## config.mk

```make
export PLATFORM = asap7
export DESIGN_NAME = wb_regfile
export DESIGN_NICKNAME = d
export VERILOG_FILES = /design/src/rtl/y86_pkg.sv /design/src/rtl/regfile_15x64.sv /design/src/rtl/wb_regfile.sv
export SDC_FILE = /design/constraint.sdc
export NUM_CORES = 2
export LEC_CHECK = 0
export BUFFER_PORTS_ARGS = -buffer_cell BUFx2_ASAP7_75t_R
export CAP_MARGIN = 0
export CORE_MARGIN = 1
export CORE_UTILIZATION = 25
export CORNER = WC
export CTS_CLUSTER_DIAMETER = 15
export DETAILED_ROUTE_END_ITERATION = 16
export HOLD_SLACK_MARGIN = 6.0
export PLACE_DENSITY = 0.52
export SYNTH_ARGS = -nofsm -noshare
export SYNTH_HDL_FRONTEND = slang
export SYNTH_SLANG_ARGS = --single-unit
export TNS_END_PERCENT = 1
```

## constraint.sdc

```tcl
# times in ps, capacitances in fF
create_clock -name clk -period 6480 [get_ports clk]
set_input_delay 324 -clock clk [delete_from_list [all_inputs] [get_ports clk]]
set_output_delay 324 -clock clk [all_outputs]
set_load 1 [all_outputs]
```

## src/rtl/y86_pkg.sv

```systemverilog
// y86_pkg: shared Y86-64 constants (iCodes, stat codes, register IDs) and writeback dst decode helpers.
package y86_pkg;
    typedef enum logic [3:0] {
        HALT = 4'h0, NOP = 4'h1, RRMOVQ = 4'h2, IRMOVQ = 4'h3,
        RMMOVQ = 4'h4, MRMOVQ = 4'h5, OPQ = 4'h6, JXX = 4'h7,
        CALL = 4'h8, RET = 4'h9, PUSHQ = 4'hA, POPQ = 4'hB
    } icode_t;
    typedef enum logic {RUN, HALTED} halt_state_t;
    localparam logic [2:0] STAT_BUB = 3'd0;
    localparam logic [2:0] STAT_AOK = 3'd1;
    localparam logic [2:0] STAT_HLT = 3'd2;
    localparam logic [2:0] STAT_ADR = 3'd3;
    localparam logic [2:0] STAT_INS = 3'd4;
    localparam logic [3:0] RSP = 4'h4;
    localparam logic [3:0] RNONE = 4'hF;

    function automatic logic [3:0] raw_dst_e(input logic [3:0] icode, input logic [3:0] rb, input logic cnd);
        case (icode)
            RRMOVQ: return cnd ? rb : RNONE;
            IRMOVQ, OPQ: return rb;
            CALL, RET, PUSHQ, POPQ: return RSP;
            default: return RNONE;
        endcase
    endfunction

    function automatic logic [3:0] raw_dst_m(input logic [3:0] icode, input logic [3:0] ra);
        return (icode == MRMOVQ || icode == POPQ) ? ra : RNONE;
    endfunction
endpackage

```

## src/rtl/regfile_15x64.sv

```systemverilog
// regfile_15x64: 15x64 register array, two write ports (M wins on collision), two write-through read ports.
module regfile_15x64 import y86_pkg::*; #(
    parameter logic [63:0] RSP_RESET = 64'h0
) (
    input  logic        clk,
    input  logic        rst,
    input  logic [3:0]  dst_e,
    input  logic [3:0]  dst_m,
    input  logic [63:0] val_e,
    input  logic [63:0] val_m,
    input  logic [3:0]  src_a,
    input  logic [3:0]  src_b,
    output logic [63:0] rval_a,
    output logic [63:0] rval_b
);
    logic [63:0] regs [15];

    for (genvar r = 0; r < 15; r++) begin : g_reg
        always_ff @(posedge clk or posedge rst) begin
            if (rst)
                regs[r] <= (r == int'(RSP)) ? RSP_RESET : 64'h0;
            else if (dst_m == 4'(r))
                regs[r] <= val_m;
            else if (dst_e == 4'(r))
                regs[r] <= val_e;
        end
    end

    // Bypass order mirrors write priority so a read always sees the value about to commit.
    function automatic logic [63:0] rd(input logic [3:0] src);
        return (src == RNONE) ? 64'h0 :
               (src == dst_m) ? val_m :
               (src == dst_e) ? val_e : regs[src];
    endfunction

    always_comb begin
        rval_a = rd(src_a);
        rval_b = rd(src_b);
    end
endmodule

```

## src/rtl/wb_regfile.sv

```systemverilog
// wb_regfile: Y86-64 writeback stage -- dst decode, commit gating, halt FSM, retired counter, register file.
module wb_regfile import y86_pkg::*; #(
    parameter logic [63:0] RSP_RESET = 64'h0
) (
    input  logic        clk,
    input  logic        rst,
    input  logic [2:0]  W_stat,
    input  logic [3:0]  W_iCode,
    input  logic [3:0]  W_rA,
    input  logic [3:0]  W_rB,
    input  logic        W_Cnd,
    input  logic [63:0] W_valE,
    input  logic [63:0] W_valM,
    input  logic [3:0]  d_srcA,
    input  logic [3:0]  d_srcB,
    output logic [63:0] d_rvalA,
    output logic [63:0] d_rvalB,
    output logic [3:0]  w_dstE,
    output logic [3:0]  w_dstM,
    output logic [63:0] w_valE,
    output logic [63:0] w_valM,
    output logic [2:0]  stat,
    output logic        halted,
    output logic [63:0] retired
);
    halt_state_t state_q, state_d;
    logic [2:0] halt_stat;
    logic faulting, commit;

    always_comb begin
        faulting = W_stat == STAT_HLT || W_stat == STAT_ADR || W_stat == STAT_INS;
        commit = !rst && W_stat == STAT_AOK && state_q == RUN;
        state_d = (state_q == RUN && faulting) ? HALTED : state_q;
        halted = state_q == HALTED;
        w_dstE = commit ? raw_dst_e(W_iCode, W_rB, W_Cnd) : RNONE;
        w_dstM = commit ? raw_dst_m(W_iCode, W_rA) : RNONE;
        w_valE = W_valE;
        w_valM = W_valM;
        stat = rst ? STAT_AOK : halted ? halt_stat : (W_stat == STAT_BUB) ? STAT_AOK : W_stat;
    end

    always_ff @(posedge clk or posedge rst) begin
        if (rst) begin
            state_q <= RUN;
            halt_stat <= STAT_AOK;
            retired <= 64'h0;
        end else begin
            state_q <= state_d;
            if (state_q == RUN && faulting)
                halt_stat <= W_stat;
            if (commit)
                retired <= retired + 64'd1;
        end
    end

    regfile_15x64 #(.RSP_RESET(RSP_RESET)) u_rf (
        .clk(clk),
        .rst(rst),
        .dst_e(w_dstE),
        .dst_m(w_dstM),
        .val_e(W_valE),
        .val_m(W_valM),
        .src_a(d_srcA),
        .src_b(d_srcB),
        .rval_a(d_rvalA),
        .rval_b(d_rvalB)
    );
endmodule

```

==> summary.md <==
| Metric | Value |
|---|---|
| Initial DRC count | 3,110 |
| Io pins | 486 |
| Lkg Pwr | 15,200 nW |
| Final hold vios | 0 |
| WL per Instance | 4.75 um |
| Setup tns final | 0 ps |
| Cts hold-fix bufs | 0 |
| Congestion Overflow GR | 0 |
| Synth cell types | 40 |
| Root buffer cell | BUFx16f |
| Critical Path AT | 1286 ps |
| Drt drc | 0 |
| Routed WL | 53,800 um |
| Routed vias | 109,000 |
| Pwr/cell area | 303 nW/um^2 |
| Cells after synthesis | 9,888 |
| CTS Buf Count | 79 |
| H-tree depth | 3 |
| Max-cap violation count | 0 |
| # setup viols final | 0 |
| Period utilization | 24.8% |
| Clk sinks | 1,028 |
| VDD IR max | 0.242 mV |
| Die H | 71.6 um |
| Post-CTS Resized | 0 |
| Worst slack, placed | 4877 ps |
| Finished Cell Area | 1290 um^2 |
| Final clock skew | 10.2 ps |
| Routed M2 length | 18,200 um |
| N_diodes | 0 |
| Area leader, netlist | DFFASRHQNx1 |
| Inst Count DP | 11,200 |
| Fin util | 26.8% |
| Site Rows | 257 |
| Share of post-route cells with drive strength above 1 | 40.7% |
| Clock buffer depth | 4 |
| Post-synth ARST share | 100% |
| Status | finished, violations left |
| Tmin final | 1610 ps |
| Placement Cell Area | 1250 um^2 |
| Vias in the first global route | 85,100 |
| Chip width | 71.6 um |
| Post-synth top cells | AO21x1, AND2x2, BUFx2 |
| Syn-to-layout area delta | 6.88% |
| RSZ-0062 raised after global routing | no |
| PortBufs | 485 |
| CP Data Required Time | 6156 ps |
| Core region area | 4830 um^2 |
| Largest cells by area after synthesis | DFFASRHQNx1, AO21x1, AND2x2, OA21x2, NAND2x1 |
| Final worst-path setup slack | 4871 ps |
| Post-DRT Antenna Nets | 0 |
| Top_reg_cell synth | DFFASRHQNx1 |
| Hold WC Path Type | reg -> reg |
| Slew @ Worst Pin | 357 ps |
| Die footprint | 5120 um^2 |
| Routability cong. | 0.612 |
| Yosys Warn Count | 1 |
| Yosys top cell area share | 32.2% |
| Sequential area share after synthesis | 32.2% |
| Routed length on M4 | 9220 um |
| Highest Clock Rate | 0.621 GHz |
| TritonCTS clock tree | built |
| Clk slew on worst S/H paths | 19 ps |
| Most common cell in the netlist | AO21x1 |
| Worst skew pair latency | 159 ps |
| Nets | 10,700 |
| Slew headroom | -11.6% |
| Largest net degree at the start of global routing | 78 |
| Postcts setup bufs | 0 |
| Initial DRT Pass Iterations | 6 |
| Post-Synthesis Cell Area | 1210 um^2 |
| Avg Vias per Cell | 9.62 |
| CP Launch Type | input pin |
| Critical path type | in -> out |
| M3 WL | 24,100 um |
| Violated checks | slew limit |
| Initial core utilization | 25.1% |
| Syn_area_per_cell | 0.122 um^2 |
| Gr usage total | 12.0% |
| Non-filler instance count after layout | 11,300 |
| Crit-path max FO | 21 |
| First-pass GRT wire length | 70,000 um |
| Crit path capture type | primary output |
| HPWL Detailed | 33,700 um |
| Seq cells post-synth | 1,028 |
| Pins Over Slew Limit | 35 |
==> stage by stage <==
stage,power (mW),hold WS [ps]
after CTS,0.390,90.0
after global routing,0.399,92.7
after global placement,0.216,87.4
after floorplan,0.205,82.9
after detailed placement,0.216,89.9
final,0.393,89.7
==> critical path, cell delays in order <==
cell and delay, ps:
BUFx2 34, OR2x2 42, OR3x1 70, BUFx2 76, AOI21x1 101, AND4x1 78
OR3x1 122, AND3x1 134, BUFx3 107, AO32x1 106, BUFx2 52
==> area by class of cell <==
class / count / area [um^2]
Clock buffer: 121 / 41.1
Tie cell: 1028 / 45.0
Timing Repair Buffer: 778 / 64.9
Tap cell: 773 / 22.5
Sequential cell: 1028 / 390
Clock inverter: 15 / 2.81
Inverter: 240 / 10.8
Multi-Input combinational cell: 7343 / 717
Fill cell: 21700 / 3530
==> flip-flops by register name, summed over array words and instances (netlist names) <==
signal     cells
retired       64
u_rf.regs    960
halt_stat      3
halted         1
==> cells by family (layout without fill, tap and decap cells) <==
logic type,Yosys count,count (layout),synth area share [%]
other,1,1028,0.00361
AO/OA/AOI/OAI,4000,4000,34.5
AND/OR/NAND/NOR,3280,3280,23.9
XOR/XNOR,63,63,0.836
flip-flops,1028,1028,32.2
buffers and inverters,1516,1154,8.57
==> final timing paths <==
kind / startpoint / to / slack, ps / cells after the start
max: W_stat[2] / d_rvalB[27] / 4871 / 11
min: halt_stat[1] / halt_stat[1] / 90 / 1
max reg2reg: halted / u_rf.regs[45] / 5385 / 10
min reg2reg: halt_stat[1] / halt_stat[1] / 90 / 1
max in group asynchronous: rst / u_rf.regs[686] / 5453 / 7
min in group asynchronous: rst / retired[38] / 224 / 2
==> layer usage <==
| layer | GRT usage [%] | share of wire, % | up-vias |
|---|---|---|---|
| M5 | 2.81 | 3.9 | 68 |
| M3 | 22.7 | 45 | 10600 |
| M4 | 6.38 | 17 | 1147 |
| M7 | 0.0642 | 0.076 | - |
| M6 | 0.139 | 0.16 | 12 |
| M2 | 26.8 | 34 | 63000 |
| M1 | - | - | 34100 |
==> cells in the final DEF, fill, tap and decap left out, types with 214 or more instances in the layout <==
cell type | Yosys | routed
AO21x1 | 1853 | 1851
AND2x2 | 1510 | 1510
NAND2x1 | 1110 | 1110
DFFASRHQNx1 | 1028 | 1028
TIEHIx1 | 1 | 1028
OA21x2 | 1012 | 1012
BUFx2 | 1268 | 592
OA211x2 | 512 | 512
INVx1 | 240 | 232
NOR2x1 | 214 | 214
==> power by group <==
part	switching [mW]	leakage (nW)	internal [mW]
clock	0.0640	935	0.112
combinational	0.0457	11100	0.0308
sequential	0	3130	0.125
(Power assumes the default switching activity.)
